===== config.mk =====
export PLATFORM = ihp-sg13g2
export DESIGN_NAME = check_req_arbiter_flat
export DESIGN_NICKNAME = d
export VERILOG_FILES = /design/src/rtl/check_req_arbiter_pkg.sv /design/src/rtl/check_req_arbiter_if.sv /design/src/rtl/check_req_arbiter_rr_arbiter.sv /design/src/rtl/check_req_arbiter.sv /design/src/flat_wrapper.sv
export SDC_FILE = /design/constraint.sdc
export NUM_CORES = 1
export LEC_CHECK = 0
export ABC_AREA = 1
export BUFFER_PORTS_ARGS = -buffer_cell sg13g2_buf_2
export CAP_MARGIN = 20
export CORE_ASPECT_RATIO = 1.25
export CORE_UTILIZATION = 40
export DETAILED_ROUTE_END_ITERATION = 6
export PLACE_DENSITY = 0.73
export SLEW_MARGIN = 25
export SYNTH_ARGS = -nofsm -noshare
export SYNTH_HDL_FRONTEND = slang
export SYNTH_SLANG_ARGS = --single-unit

===== constraint.sdc =====
create_clock -name i_clk -period 2.8 [get_ports i_clk]
set_input_delay 0.14 -clock i_clk [delete_from_list [all_inputs] [get_ports i_clk]]
set_output_delay 0.14 -clock i_clk [all_outputs]
set_load 0.005 [all_outputs]

===== src/rtl/check_req_arbiter_pkg.sv =====
`default_nettype none
// ============================================================================
// Module : check_req_arbiter_pkg
// Brief  : Shared widths, id field positions and seek-flag encodings for the
//          MAC-lookup request arbiter.
// Rev    : 1.0  initial release
// ============================================================================
package check_req_arbiter_pkg;

  localparam int MAC_W      = 48;
  localparam int ID_W       = 4;
  localparam int TAG_W      = 2;
  localparam int IDX_W      = 2;
  localparam int ID_REQ_MSB = 3;
  localparam int ID_REQ_LSB = 2;
  localparam int OUTPORT_W  = 3;
  localparam int OUTST_W    = 4;

  // Where the lookup engine found the destination.
  typedef enum logic [1:0] {
    SEEK_DDR  = 2'd0,
    SEEK_XBAR = 2'd1,
    SEEK_2HOP = 2'd2,
    SEEK_VLB  = 2'd3
  } seek_flag_e;

  // Lookup id = {requester index, requester-local tag}.
  function automatic logic [ID_W-1:0] make_id(input logic [IDX_W-1:0] idx,
                                              input logic [TAG_W-1:0] tag);
    return {idx, tag};
  endfunction

endpackage
`default_nettype wire


===== src/rtl/check_req_arbiter_if.sv =====
`default_nettype none
// ============================================================================
// Module : check_req_arbiter_if
// Brief  : Bundle of requester, lookup and response signals around the
//          arbiter. Names carry the arbiter's point of view (i_ = into the
//          arbiter, o_ = out of it).
//   slave  : the arbiter itself
//   master : the environment (requesters, lookup engine, link status)
// Rev    : 1.0  initial release
// ============================================================================
interface check_req_arbiter_if #(
  parameter int P_REQ_NUM = 4
);
  import check_req_arbiter_pkg::*;

  // link status
  logic                         i_stat_rx_status;
  // requester side
  logic [P_REQ_NUM-1:0]         i_req_valid;
  logic [MAC_W*P_REQ_NUM-1:0]   i_req_mac;
  logic [TAG_W*P_REQ_NUM-1:0]   i_req_tag;
  logic [P_REQ_NUM-1:0]         o_req_ready;
  // lookup port
  logic [MAC_W-1:0]             o_check_mac;
  logic [ID_W-1:0]              o_check_id;
  logic                         o_check_valid;
  logic [OUTPORT_W-1:0]         i_outport;
  logic                         i_result_valid;
  logic [ID_W-1:0]              i_check_id;
  logic [1:0]                   i_seek_flag;
  // response to owners
  logic [P_REQ_NUM-1:0]         o_rsp_valid;
  logic [OUTPORT_W-1:0]         o_rsp_outport;
  logic [1:0]                   o_rsp_seek_flag;
  logic [TAG_W-1:0]             o_rsp_tag;
  // status
  logic [OUTST_W-1:0]           o_outstanding;
  logic                         o_err_timeout;

  modport slave (
    input  i_stat_rx_status, i_req_valid, i_req_mac, i_req_tag,
           i_outport, i_result_valid, i_check_id, i_seek_flag,
    output o_req_ready, o_check_mac, o_check_id, o_check_valid,
           o_rsp_valid, o_rsp_outport, o_rsp_seek_flag, o_rsp_tag,
           o_outstanding, o_err_timeout
  );

  modport master (
    output i_stat_rx_status, i_req_valid, i_req_mac, i_req_tag,
           i_outport, i_result_valid, i_check_id, i_seek_flag,
    input  o_req_ready, o_check_mac, o_check_id, o_check_valid,
           o_rsp_valid, o_rsp_outport, o_rsp_seek_flag, o_rsp_tag,
           o_outstanding, o_err_timeout
  );

endinterface
`default_nettype wire


===== src/rtl/check_req_arbiter_rr_arbiter.sv =====
`default_nettype none
// ============================================================================
// Module : check_req_arbiter_rr_arbiter
// Brief  : N-way round-robin arbiter. Grants the first request at or after
//          the pointer; the pointer then moves one past the winner.
// Ports  : i_clk, i_rst_n  clock, async active-low reset
//          en_i            grant enable
//          req_i[N]        request vector
//          gnt_o[N]        one-hot grant (combinational)
//          gnt_idx_o       binary index of the grant
//          gnt_any_o       a grant is given this cycle
// Rev    : 1.0  initial release
// ============================================================================
module check_req_arbiter_rr_arbiter
  import check_req_arbiter_pkg::*;
#(
  parameter int P_REQ_NUM = 4
) (
  input  wire logic                 i_clk,
  input  wire logic                 i_rst_n,
  input  wire logic                 en_i,
  input  wire logic [P_REQ_NUM-1:0] req_i,
  output logic      [P_REQ_NUM-1:0] gnt_o,
  output logic      [IDX_W-1:0]     gnt_idx_o,
  output logic                      gnt_any_o
);

  logic [IDX_W-1:0] ptr_q, ptr_d;

  always_comb begin
    logic [IDX_W-1:0] k;
    k         = '0;
    gnt_o     = '0;
    gnt_idx_o = '0;
    gnt_any_o = 1'b0;
    for (int i = 0; i < P_REQ_NUM; i++) begin
      k = IDX_W'((32'(ptr_q) + 32'(i)) % 32'(P_REQ_NUM));
      if (en_i && !gnt_any_o && req_i[k]) begin
        gnt_any_o = 1'b1;
        gnt_o[k]  = 1'b1;
        gnt_idx_o = k;
      end
    end
  end

  always_comb begin
    ptr_d = ptr_q;
    if (gnt_any_o) begin
      ptr_d = IDX_W'((32'(gnt_idx_o) + 32'd1) % 32'(P_REQ_NUM));
    end
  end

  always_ff @(posedge i_clk or negedge i_rst_n) begin
    if (!i_rst_n) begin
      ptr_q <= '0;
    end else begin
      ptr_q <= ptr_d;
    end
  end

endmodule
`default_nettype wire


===== src/rtl/check_req_arbiter.sv =====
`default_nettype none
// ============================================================================
// Module : check_req_arbiter
// Brief  : Shares one MAC-lookup port among P_REQ_NUM requesters. Round-robin
//          grant, one registered issue per grant, results routed back to the
//          owner by the id tag, bounded in-flight count, lost-result watchdog.
// Ports  : i_clk, i_rst_n   clock, async active-low reset
//          bus (slave)      requester / lookup / response / status bundle
// Params : P_REQ_NUM   requesters, 2..4
//          P_MAX_OUTST max lookups in flight, 1..15
//          P_TIMEOUT   idle cycles with lookups in flight before error
// Rev    : 1.0  initial release
// ============================================================================
module check_req_arbiter
  import check_req_arbiter_pkg::*;
#(
  parameter int P_REQ_NUM   = 4,
  parameter int P_MAX_OUTST = 4,
  parameter int P_TIMEOUT   = 64
) (
  input wire logic           i_clk,
  input wire logic           i_rst_n,
  check_req_arbiter_if.slave bus
);

  localparam int WD_W = $clog2(P_TIMEOUT + 1);

  // arbitration
  logic                 w_can_issue;
  logic [P_REQ_NUM-1:0] w_gnt;
  logic [IDX_W-1:0]     w_gnt_idx;
  logic                 w_gnt_any;

  // issue registers
  logic                 check_valid_q, check_valid_d;
  logic [MAC_W-1:0]     check_mac_q, check_mac_d;
  logic [ID_W-1:0]      check_id_q, check_id_d;

  // response registers
  logic [IDX_W-1:0]     w_rsp_idx;
  logic                 w_rsp_hit;
  logic [P_REQ_NUM-1:0] rsp_valid_q, rsp_valid_d;
  logic [OUTPORT_W-1:0] rsp_outport_q, rsp_outport_d;
  seek_flag_e           rsp_seek_q, rsp_seek_d;
  logic [TAG_W-1:0]     rsp_tag_q, rsp_tag_d;

  // in-flight tracking and watchdog
  logic                 w_inc, w_dec;
  logic [OUTST_W-1:0]   outst_q, outst_d;
  logic [WD_W-1:0]      wd_q, wd_d;
  logic                 err_q, err_d;

  // The lookup registered in the issue stage is counted here already so the
  // grant in the same cycle cannot push the in-flight total past the limit.
  assign w_can_issue = bus.i_stat_rx_status && !err_q &&
                       (({1'b0, outst_q} + {{OUTST_W{1'b0}}, check_valid_q})
                        < (OUTST_W+1)'(P_MAX_OUTST));

  check_req_arbiter_rr_arbiter #(
    .P_REQ_NUM (P_REQ_NUM)
  ) u_rr (
    .i_clk     (i_clk),
    .i_rst_n   (i_rst_n),
    .en_i      (w_can_issue),
    .req_i     (bus.i_req_valid),
    .gnt_o     (w_gnt),
    .gnt_idx_o (w_gnt_idx),
    .gnt_any_o (w_gnt_any)
  );

  // Issue stage: capture the winner's MAC and tag, strobe one cycle later.
  always_comb begin
    check_valid_d = w_gnt_any;
    check_mac_d   = check_mac_q;
    check_id_d    = check_id_q;
    if (w_gnt_any) begin
      check_mac_d = bus.i_req_mac[w_gnt_idx*MAC_W +: MAC_W];
      check_id_d  = make_id(w_gnt_idx, bus.i_req_tag[w_gnt_idx*TAG_W +: TAG_W]);
    end
  end

  // Response demux; an id naming a non-existent requester is dropped.
  assign w_rsp_idx = bus.i_check_id[ID_REQ_MSB:ID_REQ_LSB];
  assign w_rsp_hit = bus.i_result_valid &&
                     ({{(32-IDX_W){1'b0}}, w_rsp_idx} < 32'(P_REQ_NUM));

  always_comb begin
    rsp_valid_d   = '0;
    rsp_outport_d = rsp_outport_q;
    rsp_seek_d    = rsp_seek_q;
    rsp_tag_d     = rsp_tag_q;
    if (w_rsp_hit) begin
      rsp_valid_d[w_rsp_idx] = 1'b1;
      rsp_outport_d          = bus.i_outport;
      rsp_seek_d             = seek_flag_e'(bus.i_seek_flag);
      rsp_tag_d              = bus.i_check_id[TAG_W-1:0];
    end
  end

  // In-flight counter. Results arriving with nothing in flight (e.g. stale
  // ones after a reset) do not decrement. Once the error is latched, late
  // issues are not counted so the count stays at zero.
  assign w_inc = check_valid_q && !err_q;
  assign w_dec = bus.i_result_valid && (outst_q != '0);

  always_comb begin
    outst_d = outst_q + OUTST_W'(w_inc) - OUTST_W'(w_dec);
    wd_d    = wd_q;
    err_d   = err_q;
    if (bus.i_result_valid || (outst_q == '0)) begin
      wd_d = '0;
    end else if (wd_q == WD_W'(P_TIMEOUT - 1)) begin
      wd_d    = '0;
      err_d   = 1'b1;
      outst_d = '0;
    end else begin
      wd_d = wd_q + WD_W'(1);
    end
  end

  always_ff @(posedge i_clk or negedge i_rst_n) begin
    if (!i_rst_n) begin
      check_valid_q <= 1'b0;
      check_mac_q   <= '0;
      check_id_q    <= '0;
      rsp_valid_q   <= '0;
      rsp_outport_q <= '0;
      rsp_seek_q    <= SEEK_DDR;
      rsp_tag_q     <= '0;
      outst_q       <= '0;
      wd_q          <= '0;
      err_q         <= 1'b0;
    end else begin
      check_valid_q <= check_valid_d;
      check_mac_q   <= check_mac_d;
      check_id_q    <= check_id_d;
      rsp_valid_q   <= rsp_valid_d;
      rsp_outport_q <= rsp_outport_d;
      rsp_seek_q    <= rsp_seek_d;
      rsp_tag_q     <= rsp_tag_d;
      outst_q       <= outst_d;
      wd_q          <= wd_d;
      err_q         <= err_d;
    end
  end

  assign bus.o_req_ready     = w_gnt;
  assign bus.o_check_valid   = check_valid_q;
  assign bus.o_check_mac     = check_mac_q;
  assign bus.o_check_id      = check_id_q;
  assign bus.o_rsp_valid     = rsp_valid_q;
  assign bus.o_rsp_outport   = rsp_outport_q;
  assign bus.o_rsp_seek_flag = rsp_seek_q;
  assign bus.o_rsp_tag       = rsp_tag_q;
  assign bus.o_outstanding   = outst_q;
  assign bus.o_err_timeout   = err_q;

endmodule
`default_nettype wire


===== src/flat_wrapper.sv =====
// flat-port wrapper written by rule: the top's interface ports become plain ports
module check_req_arbiter_flat import check_req_arbiter_pkg::*;
#(
  parameter int P_REQ_NUM   = 4,
  parameter int P_MAX_OUTST = 4,
  parameter int P_TIMEOUT   = 64
)
  (i_clk, i_rst_n, bus_i_stat_rx_status, bus_i_req_valid, bus_i_req_mac, bus_i_req_tag, bus_i_outport, bus_i_result_valid, bus_i_check_id, bus_i_seek_flag, bus_o_req_ready, bus_o_check_mac, bus_o_check_id, bus_o_check_valid, bus_o_rsp_valid, bus_o_rsp_outport, bus_o_rsp_seek_flag, bus_o_rsp_tag, bus_o_outstanding, bus_o_err_timeout);
  check_req_arbiter_if #(.P_REQ_NUM(P_REQ_NUM)) bus_i ();
  input wire logic i_clk;
  input wire logic i_rst_n;
  input wire logic [$bits(bus_i.i_stat_rx_status)-1:0] bus_i_stat_rx_status;
  input wire logic [$bits(bus_i.i_req_valid)-1:0] bus_i_req_valid;
  input wire logic [$bits(bus_i.i_req_mac)-1:0] bus_i_req_mac;
  input wire logic [$bits(bus_i.i_req_tag)-1:0] bus_i_req_tag;
  input wire logic [$bits(bus_i.i_outport)-1:0] bus_i_outport;
  input wire logic [$bits(bus_i.i_result_valid)-1:0] bus_i_result_valid;
  input wire logic [$bits(bus_i.i_check_id)-1:0] bus_i_check_id;
  input wire logic [$bits(bus_i.i_seek_flag)-1:0] bus_i_seek_flag;
  output wire logic [$bits(bus_i.o_req_ready)-1:0] bus_o_req_ready;
  output wire logic [$bits(bus_i.o_check_mac)-1:0] bus_o_check_mac;
  output wire logic [$bits(bus_i.o_check_id)-1:0] bus_o_check_id;
  output wire logic [$bits(bus_i.o_check_valid)-1:0] bus_o_check_valid;
  output wire logic [$bits(bus_i.o_rsp_valid)-1:0] bus_o_rsp_valid;
  output wire logic [$bits(bus_i.o_rsp_outport)-1:0] bus_o_rsp_outport;
  output wire logic [$bits(bus_i.o_rsp_seek_flag)-1:0] bus_o_rsp_seek_flag;
  output wire logic [$bits(bus_i.o_rsp_tag)-1:0] bus_o_rsp_tag;
  output wire logic [$bits(bus_i.o_outstanding)-1:0] bus_o_outstanding;
  output wire logic [$bits(bus_i.o_err_timeout)-1:0] bus_o_err_timeout;
  assign bus_i.i_stat_rx_status = bus_i_stat_rx_status;
  assign bus_i.i_req_valid = bus_i_req_valid;
  assign bus_i.i_req_mac = bus_i_req_mac;
  assign bus_i.i_req_tag = bus_i_req_tag;
  assign bus_i.i_outport = bus_i_outport;
  assign bus_i.i_result_valid = bus_i_result_valid;
  assign bus_i.i_check_id = bus_i_check_id;
  assign bus_i.i_seek_flag = bus_i_seek_flag;
  assign bus_o_req_ready = bus_i.o_req_ready;
  assign bus_o_check_mac = bus_i.o_check_mac;
  assign bus_o_check_id = bus_i.o_check_id;
  assign bus_o_check_valid = bus_i.o_check_valid;
  assign bus_o_rsp_valid = bus_i.o_rsp_valid;
  assign bus_o_rsp_outport = bus_i.o_rsp_outport;
  assign bus_o_rsp_seek_flag = bus_i.o_rsp_seek_flag;
  assign bus_o_rsp_tag = bus_i.o_rsp_tag;
  assign bus_o_outstanding = bus_i.o_outstanding;
  assign bus_o_err_timeout = bus_i.o_err_timeout;
  check_req_arbiter #(.P_REQ_NUM(P_REQ_NUM), .P_MAX_OUTST(P_MAX_OUTST), .P_TIMEOUT(P_TIMEOUT)) u_core (.i_clk(i_clk), .i_rst_n(i_rst_n), .bus(bus_i));
endmodule

===== ihp-sg13g2_excerpts/config.mk =====
# From ihp-sg13g2/config.mk (excerpt)
# A value set with ?= is a default, which the design's own settings replace.
export DONT_USE_CELLS += \
sg13g2_lgcp_1 \
sg13g2_sighold \
sg13g2_slgcp_1 \
sg13g2_dfrbp_2
export CORE_MARGIN ?= 17.5
export PLACE_DENSITY ?= 0.65
export MIN_ROUTING_LAYER    ?= Metal2
export MAX_ROUTING_LAYER    ?= Metal5

===== ihp-sg13g2_excerpts/tech.lef =====
# From ihp-sg13g2/lef/sg13g2_tech.lef (excerpt)
LAYER Metal1
  TYPE ROUTING ;
  DIRECTION HORIZONTAL ;
  PITCH 0.42 ;
  WIDTH 0.16 ;
END Metal1
LAYER Metal2
  TYPE ROUTING ;
  DIRECTION VERTICAL ;
  PITCH 0.48 ;
  WIDTH 0.20 ;
END Metal2
LAYER Metal3
  TYPE ROUTING ;
  DIRECTION HORIZONTAL ;
  PITCH 0.42 ;
  WIDTH 0.20 ;
END Metal3
LAYER Metal4
  TYPE ROUTING ;
  DIRECTION VERTICAL ;
  PITCH 0.48 ;
  WIDTH 0.20 ;
END Metal4
LAYER Metal5
  TYPE ROUTING ;
  DIRECTION HORIZONTAL ;
  PITCH 0.42 ;
  WIDTH 0.20 ;
END Metal5
# From ihp-sg13g2/lef/sg13g2_stdcell.lef (excerpt)
SITE CoreSite
  CLASS CORE ;
  SIZE 0.48 BY 3.78 ;
END CoreSite

===== ihp-sg13g2_excerpts/setRC.tcl =====
# From ihp-sg13g2/setRC.tcl (excerpt)
# Resistance in kohm and capacitance in pF, per um of wire. Final timing uses extracted values instead.
set_layer_rc -layer Metal2 -resistance 2.53519E-03 -capacitance 1.69121E-04
set_layer_rc -layer Metal3 -resistance 1.54329E-03 -capacitance 1.82832E-04
set_layer_rc -layer Metal4 -resistance 6.31424E-04 -capacitance 1.66454E-04
set_layer_rc -layer Metal5 -resistance 6.84051E-04 -capacitance 8.57431E-05
set_wire_rc -signal -resistance 2.07259E-03 -capacitance 1.73072E-04
set_wire_rc -clock -resistance 2.48603E-03 -capacitance 1.44812E-04

===== ihp-sg13g2_excerpts/cells.lib =====
/* An excerpt, not the whole library; the values are those that the flow read. It holds, for a
   selection of cell families, the type with the most total area after synthesis of run 1. It also
   covers part of the worst setup path after layout of run 1. Delay tables are given for some arcs
   of that path, cut to the rows and columns near its slews and loads. Where several tables fit an
   arc's edges, the slowest sets its delay; tables that set no delay on this path are left out.
   Other cells, attributes and tables are omitted. */
/* ihp-sg13g2/lib/sg13g2_stdcell_typ_1p20V_25C.lib */
library (sg13g2_stdcell_typ_1p20V_25C) {
  delay_model : table_lookup;
  capacitive_load_unit (1,pf);
  leakage_power_unit : "1pW";
  time_unit : "1ns";
  voltage_unit : "1V";
  nom_temperature : 25;
  nom_voltage : 1.2;
  operating_conditions (sg13g2_stdcell_typ_1p20V_25C) {
    process : 1;
    temperature : 25;
    voltage : 1.2;
  }
  lu_table_template (TIMING_DELAY_7x7ds1) {
    variable_1 : input_net_transition;
    variable_2 : total_output_net_capacitance;
  }
  cell (sg13g2_a21oi_2) {
    area : 14.5152;
    pin (Y) {
      direction : "output";
      function : "!((A1*A2)+B1)";
      timing () {
        related_pin : "A2";
        timing_sense : negative_unate;
        timing_type : combinational;
        cell_rise (TIMING_DELAY_7x7ds1) {
          index_1 ("0.0186, 0.0966");
          index_2 ("0.001, 0.0468");
          values ( \
            "0.0509954, 0.185723", \
            "0.0785486, 0.218856" \
          );
        }
      }
    }
    pin (A1) {
      direction : "input";
      capacitance : 0.00581304;
      rise_capacitance : 0.00575811;
      fall_capacitance : 0.00586796;
    }
    pin (A2) {
      direction : "input";
      capacitance : 0.00608028;
      rise_capacitance : 0.00617136;
      fall_capacitance : 0.0059892;
    }
    pin (B1) {
      direction : "input";
      capacitance : 0.00564011;
      rise_capacitance : 0.00578165;
      fall_capacitance : 0.00549856;
    }
  }
  cell (sg13g2_buf_1) {
    area : 7.2576;
    pin (X) {
      direction : "output";
      function : "A";
      timing () {
        related_pin : "A";
        timing_sense : positive_unate;
        timing_type : combinational;
        cell_rise (TIMING_DELAY_7x7ds1) {
          index_1 ("0.0186, 0.0966, 0.174");
          index_2 ("0.001, 0.0234, 0.039, 0.0648, 0.108");
          values ( \
            "0.0497009, 0.115315, 0.158891, 0.230819, 0.350969", \
            "0.0829743, 0.149228, 0.192875, 0.26469, 0.385024", \
            "0.103788, 0.170779, 0.214343, 0.286279, 0.406452" \
          );
        }
      }
    }
    pin (A) {
      direction : "input";
      capacitance : 0.00226339;
      rise_capacitance : 0.00229273;
      fall_capacitance : 0.00223405;
    }
  }
  cell (sg13g2_dfrbpq_1) {
    area : 48.9888;
    cell_leakage_power : 510.516;
    pin (Q) {
      direction : "output";
      function : "IQ";
      timing () {
        related_pin : "CLK";
        timing_sense : non_unate;
        timing_type : rising_edge;
        cell_rise (TIMING_DELAY_7x7ds1) {
          index_1 ("0.0186, 0.0966, 0.174");
          index_2 ("0.0234, 0.039");
          values ( \
            "0.221556, 0.264872", \
            "0.259702, 0.303134", \
            "0.28525, 0.328671" \
          );
        }
      }
    }
    pin (CLK) {
      direction : "input";
      capacitance : 0.00276968;
      rise_capacitance : 0.00296935;
      fall_capacitance : 0.00253673;
    }
    pin (D) {
      direction : "input";
      capacitance : 0.00141962;
      rise_capacitance : 0.00140953;
      fall_capacitance : 0.00142972;
    }
    pin (RESET_B) {
      direction : "input";
      capacitance : 0.00508666;
      rise_capacitance : 0.00509659;
      fall_capacitance : 0.00507838;
    }
    ff (IQ,IQN) {
      clear : "RESET_B'";
      clocked_on : "CLK";
      next_state : "D";
    }
  }
  cell (sg13g2_inv_1) {
    area : 5.4432;
    cell_leakage_power : 63.0032;
    pin (Y) {
      direction : "output";
      function : "!(A)";
      timing () {
        related_pin : "A";
        timing_sense : negative_unate;
        timing_type : combinational;
        cell_fall (TIMING_DELAY_7x7ds1) {
          index_1 ("0.0186, 0.0966");
          index_2 ("0.001, 0.0234");
          values ( \
            "0.0198838, 0.0721482", \
            "0.0396842, 0.11785" \
          );
        }
      }
    }
    pin (A) {
      direction : "input";
      capacitance : 0.00286745;
      rise_capacitance : 0.0029192;
      fall_capacitance : 0.00281571;
    }
  }
  cell (sg13g2_nand2_1) {
    area : 7.2576;
    cell_leakage_power : 81.2456;
    pin (Y) {
      direction : "output";
      function : "!(A*B)";
    }
    pin (A) {
      direction : "input";
      capacitance : 0.00288593;
      rise_capacitance : 0.00292764;
      fall_capacitance : 0.00284422;
    }
    pin (B) {
      direction : "input";
      capacitance : 0.00297812;
      rise_capacitance : 0.00309603;
      fall_capacitance : 0.0028602;
    }
  }
  cell (sg13g2_nand3_1) {
    area : 9.072;
    pin (Y) {
      direction : "output";
      function : "!(A*B*C)";
      timing () {
        related_pin : "A";
        timing_sense : negative_unate;
        timing_type : combinational;
        cell_rise (TIMING_DELAY_7x7ds1) {
          index_1 ("0.0186, 0.0966");
          index_2 ("0.001, 0.0234");
          values ( \
            "0.0256186, 0.0893872", \
            "0.0492942, 0.132368" \
          );
        }
      }
    }
    pin (A) {
      direction : "input";
      capacitance : 0.00287977;
      rise_capacitance : 0.00291574;
      fall_capacitance : 0.0028438;
    }
    pin (B) {
      direction : "input";
      capacitance : 0.00300949;
      rise_capacitance : 0.00311491;
      fall_capacitance : 0.00290407;
    }
    pin (C) {
      direction : "input";
      capacitance : 0.00297917;
      rise_capacitance : 0.00310025;
      fall_capacitance : 0.00285809;
    }
  }
  cell (sg13g2_o21ai_1) {
    area : 9.072;
    cell_leakage_power : 126.64;
    pin (Y) {
      direction : "output";
      function : "!((A1+A2)*B1)";
      timing () {
        related_pin : "B1";
        timing_sense : negative_unate;
        timing_type : combinational;
        when : "(!A1 * A2)";
        cell_rise (TIMING_DELAY_7x7ds1) {
          index_1 ("0.0186, 0.0966");
          index_2 ("0.001, 0.0234");
          values ( \
            "0.0262113, 0.103863", \
            "0.049992, 0.147256" \
          );
        }
      }
    }
    pin (A1) {
      direction : "input";
      capacitance : 0.00337155;
      rise_capacitance : 0.00346418;
      fall_capacitance : 0.00327892;
    }
    pin (A2) {
      direction : "input";
      capacitance : 0.0033406;
      rise_capacitance : 0.00352754;
      fall_capacitance : 0.00315366;
    }
    pin (B1) {
      direction : "input";
      capacitance : 0.00320963;
      rise_capacitance : 0.00329962;
      fall_capacitance : 0.00311964;
    }
  }
  cell (sg13g2_xnor2_1) {
    area : 14.5152;
    pin (Y) {
      direction : "output";
      function : "!(A^B)";
      timing () {
        related_pin : "B";
        timing_sense : non_unate;
        timing_type : combinational;
        cell_rise (TIMING_DELAY_7x7ds1) {
          index_1 ("0.0186, 0.0966, 0.174, 0.3294");
          index_2 ("0.0234, 0.039, 0.0648");
          values ( \
            "0.18021, 0.270233, 0.418857", \
            "0.216223, 0.306536, 0.455278", \
            "0.250497, 0.341779, 0.490536", \
            "0.310498, 0.410206, 0.56315" \
          );
        }
      }
    }
    pin (A) {
      direction : "input";
      capacitance : 0.00562179;
      rise_capacitance : 0.00565498;
      fall_capacitance : 0.0055886;
    }
    pin (B) {
      direction : "input";
      capacitance : 0.00508831;
      rise_capacitance : 0.00510961;
      fall_capacitance : 0.00506701;
    }
  }
}

* The excerpt's cells in the synthesized netlist of run 1
** Cells by type
- dfrbpq_1 :: number 78, area of all instances 3821.1 um2
- nand2_1 :: number 213, area of all instances 1545.9 um2
- nand3_1 :: number 148, area of all instances 1342.7 um2
- inv_1 :: number 110, area of all instances 598.8 um2
- o21ai_1 :: number 43, area of all instances 390.1 um2
- buf_1 :: number 12, area of all instances 87.1 um2
- xnor2_1 :: number 4, area of all instances 58.1 um2
- a21oi_2 :: number 2, area of all instances 29.0 um2
- other types (22) :: number 202, area of all instances 2393.1 um2
- total :: number 812, area of all instances 10265.8 um2

* Worst setup path after layout of run 1, arc by arc
Loads are pin plus wire capacitance. Wire resistance can move a delay away from a plain table lookup.
** Start of the path
- Path type :: register to register
- Clock arrival at the launching flip-flop :: 0.2933 ns
** Arcs
- dfrbpq_1 :: arc CLK->Q, transitions rise->rise, input wire delay 0.0000 ns, input slew 0.0270 ns, output load 0.0282 pF, cell delay 0.2386 ns, output arrival 0.5319 ns
- buf_1 :: arc A->X, transitions rise->rise, input wire delay 0.0004 ns, input slew 0.1199 ns, output load 0.0272 pF, cell delay 0.1661 ns, output arrival 0.6984 ns
- xnor2_1 :: arc B->Y, transitions rise->rise, input wire delay 0.0004 ns, input slew 0.1172 ns, output load 0.0274 pF, cell delay 0.2485 ns, output arrival 0.9473 ns
- nand2_2 :: arc B->Y, transitions rise->fall, input wire delay 0.0004 ns, input slew 0.2507 ns, output load 0.0074 pF, cell delay 0.0995 ns, output arrival 1.0471 ns
- nand2_2 :: arc A->Y, transitions fall->rise, input wire delay 0.0001 ns, input slew 0.0593 ns, output load 0.0144 pF, cell delay 0.0531 ns, output arrival 1.1003 ns
- inv_1 :: arc A->Y, transitions rise->fall, input wire delay 0.0001 ns, input slew 0.0469 ns, output load 0.0068 pF, cell delay 0.0431 ns, output arrival 1.1435 ns
- a21oi_2 :: arc A2->Y, transitions fall->rise, input wire delay 0.0001 ns, input slew 0.0315 ns, output load 0.0211 pF, cell delay 0.1151 ns, output arrival 1.2586 ns
- nand4_1 :: arc A->Y, transitions rise->fall, input wire delay 0.0002 ns, input slew 0.1143 ns, output load 0.0026 pF, cell delay 0.1010 ns, output arrival 1.3598 ns
- buf_1 :: arc A->X, transitions fall->fall, input wire delay 0.0000 ns, input slew 0.0848 ns, output load 0.0307 pF, cell delay 0.1530 ns, output arrival 1.5128 ns
- nand2_2 :: arc B->Y, transitions fall->rise, input wire delay 0.0002 ns, input slew 0.1009 ns, output load 0.0506 pF, cell delay 0.1402 ns, output arrival 1.6532 ns
- buf_2 :: arc A->X, transitions rise->rise, input wire delay 0.0007 ns, input slew 0.1202 ns, output load 0.0489 pF, cell delay 0.1750 ns, output arrival 1.8289 ns
- buf_2 :: arc A->X, transitions rise->rise, input wire delay 0.0005 ns, input slew 0.1068 ns, output load 0.0290 pF, cell delay 0.1402 ns, output arrival 1.9696 ns
- buf_1 :: arc A->X, transitions rise->rise, input wire delay 0.0003 ns, input slew 0.0699 ns, output load 0.0462 pF, cell delay 0.2010 ns, output arrival 2.1708 ns
- nand2_1 :: arc A->Y, transitions rise->fall, input wire delay 0.0005 ns, input slew 0.1928 ns, output load 0.0042 pF, cell delay 0.0881 ns, output arrival 2.2594 ns
- o21ai_1 :: arc B1->Y, transitions fall->rise, input wire delay 0.0000 ns, input slew 0.0644 ns, output load 0.0044 pF, cell delay 0.0539 ns, output arrival 2.3134 ns
- nand2_1 :: arc A->Y, transitions rise->fall, input wire delay 0.0000 ns, input slew 0.0961 ns, output load 0.0038 pF, cell delay 0.0668 ns, output arrival 2.3802 ns
- nand3_1 :: arc A->Y, transitions fall->rise, input wire delay 0.0000 ns, input slew 0.0516 ns, output load 0.0044 pF, cell delay 0.0466 ns, output arrival 2.4268 ns
** End of the path
- Arrival time :: 2.4269 ns
- Data required time :: 2.9725 ns
- Slack :: 0.5456 ns

==> flow_summary_export.csv, run 1 <==
group,metric,value,unit
status,status,"finished, violations left",
status,violations,"max-fanout violations",
synthesis,synth_comb_area_leader,"simple AND/OR/NAND/NOR gates",
sta,fin_ws,545.6,ps
detailed_routing,num_vias,5967,
critical_path,r2r.worst_path.cells,16,
critical_path,critPathKind,"reg2reg",
critical_path,setup.worst_path.start,"u_core.u_rr.ptr_q[1]",
placed_design,dpl.cell_count,1133,
critical_path,critPathTopFamily,"buffers and inverters",
global_routing,grt_pass1_vias,6094,
sta,worst_slew_pin_slew,401.8,ps
power,powerDensity,233.4,mW/mm^2
sta,fmax,443.6,MHz
synthesis,synth_top_cell_area_share,37.22,%
sta,finalSetupTns,0,ps
power,p_leak,814.5,nW
run,drv_cap,0,
placed_design,gp_congestion,0.5954,
global_routing,grt_max_degree,17,
placed_design,portBuffers,289,
clocking,cts_buffers,17,
layout,area_growth,31.55,%
clocking,cts_root_buf,"buf_8",
detailed_routing,wl,27230,um
floorplanning,io_pins,290,
critical_path,crit_buf_inv,6,
layout,nNetsFinal,1373,
critical_path,ff2ff_setup_slack,550,ps
sta,slew_violations,0,
layout,final_util,53.32,%
synthesis,yosysTopAreaCell,"dfrbpq_1",
sta,period_share,80.51,%
detailed_routing,vias_per_cell,5.162,
detailed_routing,drtPass1Iterations,5,
layout,num_antenna_cells,0,
detailed_routing,wl_per_cell,23.55,um
critical_path,cpMaxStageDelayCell,"xnor2_1",
sta,whs,35.44,ps
synthesis,postSynthCellCount,812,
power,vdd_drop_max,5.189,mV
critical_path,crit_path_max_incr_delay,250,ps
critical_path,arrival,2430,ps
synthesis,syn_area,0.01027,sq mm
synthesis,synthMuxAreaShare,1.237,%
synthesis,synth_area_leaders,"dfrbpq_1 37%, nand2_1 15%, nand3_1 13%",
clocking,cts_tree,"built",
clocking,clkTransAtPathRegs,30,ps
floorplanning,dieArea,0.03817,sq mm
hold_path,hold_path_class,"in2reg",
placed_design,placed_area,0.01268,sq mm
synthesis,synth_seq_cells,78,
critical_path,cp.depth,16,
global_routing,grt_antenna_before_repair,0,
sta,final_hold_viol_count,0,
layout,fin_cells,1156,
critical_path,cp_max_fo,8,
clocking,insertion_delay,290,ps
critical_path,cp.required,2970,ps
hold_path,hold_start,"bus_i_outport[1]",
synthesis,yosysWarningCount,1,
synthesis,synth_compound_area_share,5.107,%
placed_design,hpwl,22970,um
floorplanning,core.rowCount,47,
synthesis,synth-xor-area-share,0.7070,%
global_routing,grt_pass1_wl,40650,um
detailed_routing,antenna_left,0,
synthesis,ys_types,30,
detailed_routing,drcViolationCount,0,
floorplanning,fp.dieH,214.1,um
clocking,postCtsSetupRepairBufs,0,
layout,drive_above_1_share,30.36,%
floorplanning,taps,0,
synthesis,ys_seq_area_share,37.22,%
layout,final_design_area_no_fill,0.01350,sq mm
clocking,clock_path_buffers,2,
synthesis,syn_area_per_cell,12.64,sq um
sta,fin_skew,7.879,ps
sta,drv_fanout,1,
floorplanning,die_w,178.3,um
power,finalPower,3.152,mW
synthesis,synth_simple_gate_area_share,41.48,%
global_routing,grt.total_usage,9.421,%
critical_path,crit_path_start_kind,"flop",
critical_path,rr_startpoint,"u_core.u_rr.ptr_q[1]",
sta,setup_viol,0,
placed_design,dp_worst_setup_slack,545.9,ps
detailed_routing,detail_route.iter0.violations,295,
critical_path,cp-endpoint,"u_core.bus.o_check_mac[37]",
global_routing,grt_overflow,0,
critical_path,rr_endpoint,"u_core.bus.o_check_mac[37]",
clocking,numClockSinks,78,
critical_path,endpoint_kind,"flop",
synthesis,syn-num-nets,1029,
sta,finalCriticalPeriod,2254,ps
floorplanning,core_area,0.02533,sq mm
critical_path,cp_cell_sequence,"buf_1 -> xnor2_1 -> nand2_2 -> nand2_2 -> inv_1 -> a21oi_2 -> nand4_1 -> buf_1 -> nand2_2 -> buf_2 -> buf_2 -> buf_1 -> nand2_1 -> o21ai_1 -> nand2_1 -> nand3_1",
clocking,htreeDepth,4,
sta,grt_setup_unrepaired,"false",
sta,slew-limit-headroom,83.97,%
floorplanning,start_util,40.53,%
## what timing repair did
action	4_1_cts	5_1_grt
hold buffers	3	1
endpoints found under the hold margin	4	1
resized for setup	0	0
## worst reg2reg max path: cells and delay by family, from the launching register on
family	cells	stage delay, ps
AND/OR/NAND/NOR	7	600
XOR/XNOR	1	250
flip-flops	1	240
AO/OA/AOI/OAI	2	170
buffers and inverters	6	880
## placed cells by master (no fill, tap or decap)
cell type,count
o21ai_1,43
buf_1,78
nor2b_2,1
nand3_1,148
a22oi_1,2
a21oi_1,5
nor4_1,1
nand2b_2,19
nor2_2,5
a21o_1,3
nand4_1,5
nand2_2,7
nor2b_1,1
mux2_1,7
dfrbpq_1,78
xnor2_1,4
buf_8,1
inv_4,1
nor3_1,14
nand2_1,213
inv_2,7
a21oi_2,2
inv_1,112
and3_1,1
buf_2,292
nand2b_1,66
buf_16,16
nor2_1,19
dlygate4sd3_1,4
xor2_1,1
## cell usage after synthesis
cell type / number
nor2_1: 19
nor3_1: 14
xor2_1: 1
nand2_2: 7
o21ai_1: 43
nand3_1: 148
buf_8: 12
nand2b_1: 66
nor2_2: 5
a22oi_1: 2
inv_2: 7
buf_2: 10
mux2_1: 7
a21oi_2: 2
nor4_1: 1
xnor2_1: 4
buf_1: 12
inv_4: 1
nor2b_2: 1
nor2b_1: 1
nand2_1: 213
nand2b_2: 19
a21oi_1: 5
a21o_1: 3
inv_1: 110
buf_4: 11
dfrbpq_1: 78
nand4_1: 5
buf_16: 4
and3_1: 1
## logic make-up (layout without fill, tap and decap cells)
| kind of cell | count (synthesis) | count (layout) |
|---|---|---|
| AND/OR/NAND/NOR | 500 | 500 |
| buffers and inverters | 167 | 511 |
| flip-flops | 78 | 78 |
| AO/OA/AOI/OAI | 55 | 55 |
| multiplexers | 7 | 7 |
| XOR/XNOR | 5 | 5 |
## report_power, final
group          switching [mW]  internal (mW)
sequential             0.0281           1.56
combinational           0.134          0.195
clock                   0.373          0.856
total                   0.536           2.62
## layer usage
| metal | routed length, um | track usage, % | part of all wire, % | vias to the layer above |
|---|---|---|---|---|
| Metal1 | - | - | - | 3290 |
| Metal2 | 15140 | 24.49 | 56 | 2597 |
| Metal3 | 11580 | 14.22 | 43 | 80 |
| Metal4 | 512 | 0 | 1.9 | 0 |
| Metal5 | 0 | 0 | 0 | - |
## registers in the layout, indices dropped and copies added, names as in the netlist
signal and cells:
u_core.bus.o_check_mac 48, u_core.bus.o_rsp_tag 2, u_core.bus.o_err_timeout 1, u_core.bus.o_check_valid 1, u_core.u_rr.ptr_q 2, u_core.bus.o_rsp_seek_flag 2, u_core.bus.o_rsp_valid 4, u_core.wd_q 7
u_core.bus.o_check_id 4, u_core.bus.o_outstanding 4, u_core.bus.o_rsp_outport 3
## cell type report
class	count	area, sq um
Fill cell	1537	11820
Multi-Input combinational cell	567	4982
Sequential cell	78	3821
Timing Repair Buffer	374	3280
Clock buffer	17	749.3
Inverter	118	660.4
Clock inverter	2	10.89
## worst min path at each step
stage	end	slack [ps]	depth (start not counted)
6_report	u_core.bus.o_rsp_outport[1]	40	2
3_5_place_dp	u_core.wd_q[0]	260	1
4_1_cts	u_core.bus.o_rsp_seek_flag[1]	10	2
2_1_floorplan	u_core.bus.o_rsp_valid[0]	200	1
3_3_place_gp	u_core.wd_q[0]	260	1
5_1_grt	u_core.bus.o_rsp_tag[1]	0.07	2
Power figures use the tool's default switching activity.
==> run 2: changes to the inputs <==
--- a/config.mk
+++ b/config.mk
@@ -5,13 +5,13 @@
 export SDC_FILE = /design/constraint.sdc
 export NUM_CORES = 1
 export LEC_CHECK = 0
-export ABC_AREA = 1
+export ABC_AREA = 0
 export BUFFER_PORTS_ARGS = -buffer_cell sg13g2_buf_2
 export CAP_MARGIN = 20
 export CORE_ASPECT_RATIO = 1.25
 export CORE_UTILIZATION = 40
 export DETAILED_ROUTE_END_ITERATION = 6
-export PLACE_DENSITY = 0.73
+export PLACE_DENSITY = 0.76
 export SLEW_MARGIN = 25
 export SYNTH_ARGS = -nofsm -noshare
 export SYNTH_HDL_FRONTEND = slang
==> constraint.sdc (replaced) <==
create_clock -name i_clk -period 2.3 [get_ports i_clk]
set_input_delay 0.115 -clock i_clk [delete_from_list [all_inputs] [get_ports i_clk]]
set_output_delay 0.115 -clock i_clk [all_outputs]
set_load 0.005 [all_outputs]
==> run 2 against run 1 <==
Effect of this change:
- the run still ends with max-fanout violations unresolved
- power up 59%
- routed wire length down 12%
- core utilization up 2.3 points
- largest cell class unchanged
- via count down 24%
- first-iteration DRC count down 31%
- largest power group unchanged
==> flow_summary_export.csv, run 2 <==
group,metric,value,unit
status,status,"finished, violations left",
status,violations,"max-fanout violations",
hold_path,min_to,"u_core.bus.o_rsp_outport[1]",
sta,slew_violations,0,
critical_path,cp.required,2480,ps
power,powerDensity,420.6,mW/mm^2
hold_path,hold_path_class,"in2reg",
synthesis,synthFlopType,"dfrbpq_1",
sta,drv_fanout,1,
floorplanning,core.rowCount,43,
floorplanning,die_w,167.4,um
synthesis,yosysWarningCount,1,
critical_path,cp_cell_sequence,"buf_1 -> nand2_1 -> a221oi_1 -> nor2_1 -> buf_2 -> buf_1 -> mux2_1 -> a22oi_1 -> o21ai_1",
sta,fin_ws,561.8,ps
synthesis,ys_top_cells_by_count,"104 x mux2_1, 78 x dfrbpq_1, 60 x inv_1, 54 x o21ai_1, 51 x a22oi_1",
global_routing,grt_overflow,0,
sta,fin_skew,12.04,ps
clocking,numClockSinks,78,
detailed_routing,antenna_left,0,
clocking,clock_path_buffers,2,
synthesis,syn-num-nets,694,
placed_design,placed_area,0.01109,sq mm
global_routing,grt_antenna_before_repair,0,
critical_path,endpoint_kind,"flop",
critical_path,crit_buf_inv,3,
layout,final_util,55.62,%
clocking,insertion_delay,300,ps
clocking,postCtsHoldBufs,3,
placed_design,dpl.cell_count,790,
critical_path,crit_top_cell,"buf_1",
layout,layout_common_cells,"295 x buf_2, 104 x mux2_1, 78 x dfrbpq_1",
critical_path,cpMaxStageDelayCell,"nor2_1",
floorplanning,taps,0,
synthesis,syn_area_per_cell,18.38,sq um
global_routing,grt_pass1_wl,34540,um
synthesis,syn_area,0.008765,sq mm
layout,fin_cells,814,
placed_design,dp_worst_setup_slack,543.9,ps
sta,grt_setup_unrepaired,"false",
detailed_routing,wl_per_cell,29.47,um
sta,period_share,75.58,%
critical_path,cp_max_fo,8,
floorplanning,start_util,40.85,%
placed_design,hpwl,20170,um
layout,final_common_cell,"buf_2",
power,vdd_drop_max,6.230,mV
layout,num_antenna_cells,0,
sta,setup_viol,0,
synthesis,ys_seq_area_share,43.60,%
clocking,postCtsSetupRepairBufs,0,
clocking,htreeDepth,4,
sta,worst_slew_pin_slew,404.2,ps
critical_path,rr_endpoint,"u_core.bus.o_check_mac[23]",
detailed_routing,wl,23990,um
sta,finalCriticalPeriod,1738,ps
floorplanning,fp.dieH,200.5,um
layout,nNetsFinal,1031,
critical_path,critPathTopFamily,"buffers and inverters",
clocking,cts_root_buf,"buf_8",
hold_path,hold_start,"bus_i_outport[1]",
global_routing,grt_max_degree,17,
placed_design,gp_congestion,0.6298,
critical_path,rr_startpoint,"u_core.u_rr.ptr_q[1]",
critical_path,arrival,1910,ps
synthesis,yosys.cell_count.top_type,"mux2_1",
sta,final_hold_viol_count,0,
layout,largest_reg_flops,48,
synthesis,synth_seq_cells,78,
global_routing,grt.total_usage,9.487,%
detailed_routing,drcViolationCount,0,
critical_path,r2r.worst_path.cells,9,
critical_path,critPathKind,"reg2reg",
power,p_leak,684.3,nW
layout,area_growth,36.14,%
synthesis,postSynthCellCount,477,
synthesis,ys_types,32,
synthesis,synth_top_cell_area_share,43.60,%
clocking,cts_buffers,17,
sta,fmax,575.3,MHz
sta,slew-limit-headroom,83.88,%
detailed_routing,drtPass1Iterations,4,
detailed_routing,num_vias,4533,
layout,final_design_area_no_fill,0.01193,sq mm
detailed_routing,detail_route.iter0.violations,204,
clocking,cts_tree,"built",
global_routing,grt_pass1_vias,4839,
synthesis,synth_area_leaders,"dfrbpq_1 44%, mux2_1 22%, a22oi_1 6.3%",
sta,finalSetupTns,0,ps
critical_path,ff2ff_setup_slack,560,ps
clocking,clkTransAtPathRegs,30,ps
critical_path,crit_path_start_kind,"flop",
floorplanning,core_area,0.02146,sq mm
critical_path,crit_path_max_incr_delay,350,ps
hold_path,min_path_cells,2,
floorplanning,dieArea,0.03357,sq mm
synthesis,yosysTopAreaCell,"dfrbpq_1",
layout,fillers,1189,
clocking,ctsResizeCount,0,
layout,drive_above_1_share,39.56,%
detailed_routing,vias_per_cell,5.569,
floorplanning,io_pins,290,
run,drv_cap,0,
placed_design,portBuffers,289,
[run 2: layer usage]
metal / GRT usage [%] / vias up / routed length [um]
Metal1: - / 2409 / -
Metal2: 23.71 / 2027 / 12680
Metal3: 15.20 / 95 / 10750
Metal4: 0.09728 / 2 / 555
Metal5: 0 / - / 0
[run 2: worst register-to-register path: stages (launching register included)]
cell and delay [ps]:
dfrbpq_1 180, buf_1 120, nand2_1 70, a221oi_1 90
nor2_1 350, buf_2 220, buf_1 220, mux2_1 220
a22oi_1 100, o21ai_1 50
[run 2: cells by family after synthesis]
kind of cell              Yosys count  share of synthesized area, %
AOI/OAI and AO/OA                 122                         13.93
muxes                             107                         22.22
buffers and inverters              97                         12.40
DFF                                78                         43.60
and+or+nand+nor                    66                         6.687
xor gates and xnor gates            7                         1.159
[run 2: final cells by class]
class,instances,area (sq um),area share [%]
clock inverters,2,10.89,0.09123
repair buffers,354,3157,26.46
multi-input cells,302,3857,32.32
inverters,61,337.5,2.828
clock buffers,17,749.3,6.279
flip-flops and latches,78,3821,32.02
[run 2: worst max-delay path by stage]
stage / startpoint / endpoint / cells after the start
final: u_core.u_rr.ptr_q[1] / u_core.bus.o_check_mac[23] / 9
after global routing: u_core.u_rr.ptr_q[0] / u_core.bus.o_check_mac[23] / 8
after CTS: u_core.u_rr.ptr_q[1] / u_core.bus.o_check_mac[23] / 9
after detailed placement: u_core.u_rr.ptr_q[1] / u_core.bus.o_check_mac[23] / 9
after global placement: u_core.u_rr.ptr_q[1] / u_core.bus.o_check_mac[0] / 9
after floorplan: u_core.bus.o_outstanding[2] / u_core.bus.o_check_mac[28] / 9
[run 2: power by group]
| group | switching [mW] | internal (mW) |
|---|---|---|
| Combinational | 0.514 | 0.644 |
| Sequential | 0.108 | 2.27 |
| Clock | 0.442 | 1.04 |
| Total | 1.06 | 3.95 |
[run 2: per-stage QoR]
step / hold slack [ps] / total power [mW]
global placement: 252.5 / 3.534
finish: 21.37 / 5.019
floorplan: 167.8 / 3.094
global route: 13.12 / 5.232
detailed placement: 255.7 / 3.549
CTS: 3.642 / 5.052
==> run 3: changes to the inputs <==
--- a/config.mk
+++ b/config.mk
@@ -5,13 +5,13 @@
 export SDC_FILE = /design/constraint.sdc
 export NUM_CORES = 1
 export LEC_CHECK = 0
-export ABC_AREA = 0
+export ABC_AREA = 1
 export BUFFER_PORTS_ARGS = -buffer_cell sg13g2_buf_2
 export CAP_MARGIN = 20
 export CORE_ASPECT_RATIO = 1.25
 export CORE_UTILIZATION = 40
 export DETAILED_ROUTE_END_ITERATION = 6
-export PLACE_DENSITY = 0.76
+export PLACE_DENSITY = 0.73
 export SLEW_MARGIN = 25
 export SYNTH_ARGS = -nofsm -noshare
 export SYNTH_HDL_FRONTEND = slang
==> constraint.sdc (replaced) <==
create_clock -name i_clk -period 1.6 [get_ports i_clk]
set_input_delay 0.08 -clock i_clk [delete_from_list [all_inputs] [get_ports i_clk]]
set_output_delay 0.08 -clock i_clk [all_outputs]
set_load 0.005 [all_outputs]
==> run 3 against run 2 <==
Effect of this change:
- die area rose by 14%
- flip-flop and latch count did not move
- sequential share of layout area fell by 7.0 points
- clock power rose by 45%
- largest power group unchanged
- routed wire length rose by 22%
- register-to-register slack got worse by 610 ps
- the run ends with max-fanout violations, negative setup slack unresolved
- largest cell class unchanged
- power rose by 12%
- via count rose by 44%
==> flow_summary_export.csv, run 3 (synthesis results as in run 1) <==
group,metric,value,unit
run,drv_cap,0,
critical_path,crit_top_cell,"nand2_2",
floorplanning,core.rowCount,47,
sta,final_hold_viol_count,0,
critical_path,crit_buf_inv,8,
detailed_routing,detail_route.iter0.violations,327,
detailed_routing,wl_per_cell,23.58,um
sta,slew_violations,0,
clocking,cts_tree,"built",
floorplanning,core_area,0.02533,sq mm
power,vdd_drop_max,5.559,mV
detailed_routing,antenna_left,0,
floorplanning,start_util,40.53,%
detailed_routing,metal3_wirelength,11990,um
global_routing,grt_pass1_wl,43910,um
critical_path,cp.required,1770,ps
clocking,numClockSinks,78,
clocking,clkTransAtPathRegs,30,ps
critical_path,crit_path_start_kind,"flop",
sta,setup_viol,52,
global_routing,grt_max_degree,17,
sta,grt_setup_unrepaired,"true",
placed_design,dp_worst_setup_slack,-174.5,ps
detailed_routing,wl,29290,um
hold_path,hold_path_class,"in2reg",
critical_path,endpoint_kind,"flop",
sta,slew-limit-headroom,85.40,%
status,violations,"max-fanout violations, negative setup slack",
floorplanning,fp.dieH,214.1,um
clocking,cts_buffers,17,
layout,nNetsFinal,1459,
layout,fillers,1377,
critical_path,cp_max_fo,8,
clocking,cts_root_buf,"buf_8",
sta,fmax,607.2,MHz
layout,final_design_area_no_fill,0.01531,sq mm
global_routing,grt.total_usage,10.09,%
layout,layout_common_cells,"321 x buf_2, 189 x nand2_1, 148 x nand3_1",
sta,worst_slew_pin_slew,366.0,ps
layout,area_growth,49.13,%
clocking,htreeDepth,4,
detailed_routing,vias_per_cell,5.240,
floorplanning,taps,0,
clocking,clock_path_buffers,2,
critical_path,critPathKind,"reg2reg",
layout,largest_reg_flops,48,
sta,fin_ws,-46.85,ps
critical_path,cpMaxStageDelayCell,"dfrbpq_2",
global_routing,grt_overflow,0,
placed_design,placed_area,0.01374,sq mm
global_routing,grt_antenna_before_repair,0,
critical_path,arrival,1820,ps
sta,fin_skew,4.836,ps
critical_path,critPathTopFamily,"buffers and inverters",
floorplanning,io_pins,290,
power,finalPower,5.627,mW
global_routing,grt_pass1_vias,6584,
detailed_routing,num_vias,6508,
layout,final_common_cell,"buf_2",
detailed_routing,drcViolationCount,0,
detailed_routing,drtPass1Iterations,4,
floorplanning,dieArea,0.03817,sq mm
status,status,"finished, violations left",
sta,drv_fanout,1,
power,powerDensity,367.5,mW/mm^2
layout,num_antenna_cells,0,
floorplanning,die_w,178.3,um
placed_design,portBuffers,289,
layout,final_util,60.45,%
critical_path,cp_cell_sequence,"buf_8 -> nand2_1 -> o21ai_1 -> buf_2 -> nor2_2 -> inv_1 -> buf_1 -> buf_1 -> nand2_2 -> nand2_2 -> nand2_2 -> nand2_2 -> buf_8 -> buf_8 -> buf_2 -> o21ai_1 -> nand2_2 -> nand3_1",
detailed_routing,metal2_length,16330,um
detailed_routing,metal4_length,965,um
clocking,insertion_delay,290,ps
critical_path,crit_path_max_incr_delay,220,ps
power,p_leak,753.4,nW
sta,finalCriticalPeriod,1647,ps
sta,period_share,102.9,%
placed_design,hpwl,23680,um
placed_design,gp_congestion,0.6070,
sta,whs,42.27,ps
layout,drive_above_1_share,37.36,%
run 3: layout make-up:
cell class	instances	area, sq um	share of cell area [%]
clock buffers	17	749.3	4.895
clock inverters	2	10.89	0.07111
inverters	118	671.3	4.385
multi-input cells	567	5098	33.30
flip-flops and latches	78	3828	25.01
repair buffers	460	4952	32.34
run 3: what timing repair did:
| item | in CTS | in global routing |
|---|---|---|
| endpoints found under the setup margin | 56 | 58 |
| gates resized for setup | 43 | 39 |
| setup buffers | 12 | 12 |
| hold buffers | 10 | 0 |
| hold endpoints to repair | 11 | 0 |
| pin swaps | 19 | 18 |
run 3: final timing paths:
path / cells after the start / startpoint / slack [ps] / to
hold / removal: 3 / bus_i_result_valid / 40 / u_core.bus.o_rsp_valid[1]
min in group asynchronous: 2 / i_rst_n / 140 / u_core.bus.o_outstanding[0]
setup / recovery: 18 / u_core.u_rr.ptr_q[0] / -50 / u_core.bus.o_check_mac[45]
hold reg to reg: 1 / u_core.wd_q[0] / 270 / u_core.wd_q[0]
max in group asynchronous: 3 / i_rst_n / 1060 / u_core.bus.o_rsp_tag[1]
setup reg to reg: 18 / u_core.u_rr.ptr_q[0] / -50 / u_core.bus.o_check_mac[45]
run 3: power breakdown:
| part | internal [mW] | total, mW | switching, mW |
|---|---|---|---|
| registers | 2.74 | 2.77 | 0.0303 |
| clock network | 1.50 | 2.15 | 0.656 |
| logic | 0.402 | 0.700 | 0.297 |
| total | 4.64 | 5.63 | 0.983 |
run 3: layer usage:
layer	GRT usage, %	up-vias	part of all wire (%)
Metal5	0	-	0
Metal4	0.3642	0	3.3
Metal3	14.83	141	41
Metal2	26.40	2895	56
Metal1	-	3472	-
run 3: worst register-to-register path, stage by stage (launching register included):
cell and delay, ps:
dfrbpq_2 220, buf_8 90, nand2_1 40, o21ai_1 60
buf_2 90, nor2_2 60, inv_1 60, buf_1 70
buf_1 70, nand2_2 40, nand2_2 40, nand2_2 50
nand2_2 90, buf_8 130, buf_8 100, buf_2 90
o21ai_1 130, nand2_2 60, nand3_1 40
run 3: stage by stage:
| step | setup TNS, ps | instances |
|---|---|---|
| after global placement | -2370 | 1190 |
| after detailed placement | -6138 | 1190 |
| after floorplan | 0 | 812 |
| after global routing | -8856 | 1242 |
| final | -1205 | 1242 |
| after CTS | -707.2 | 1231 |
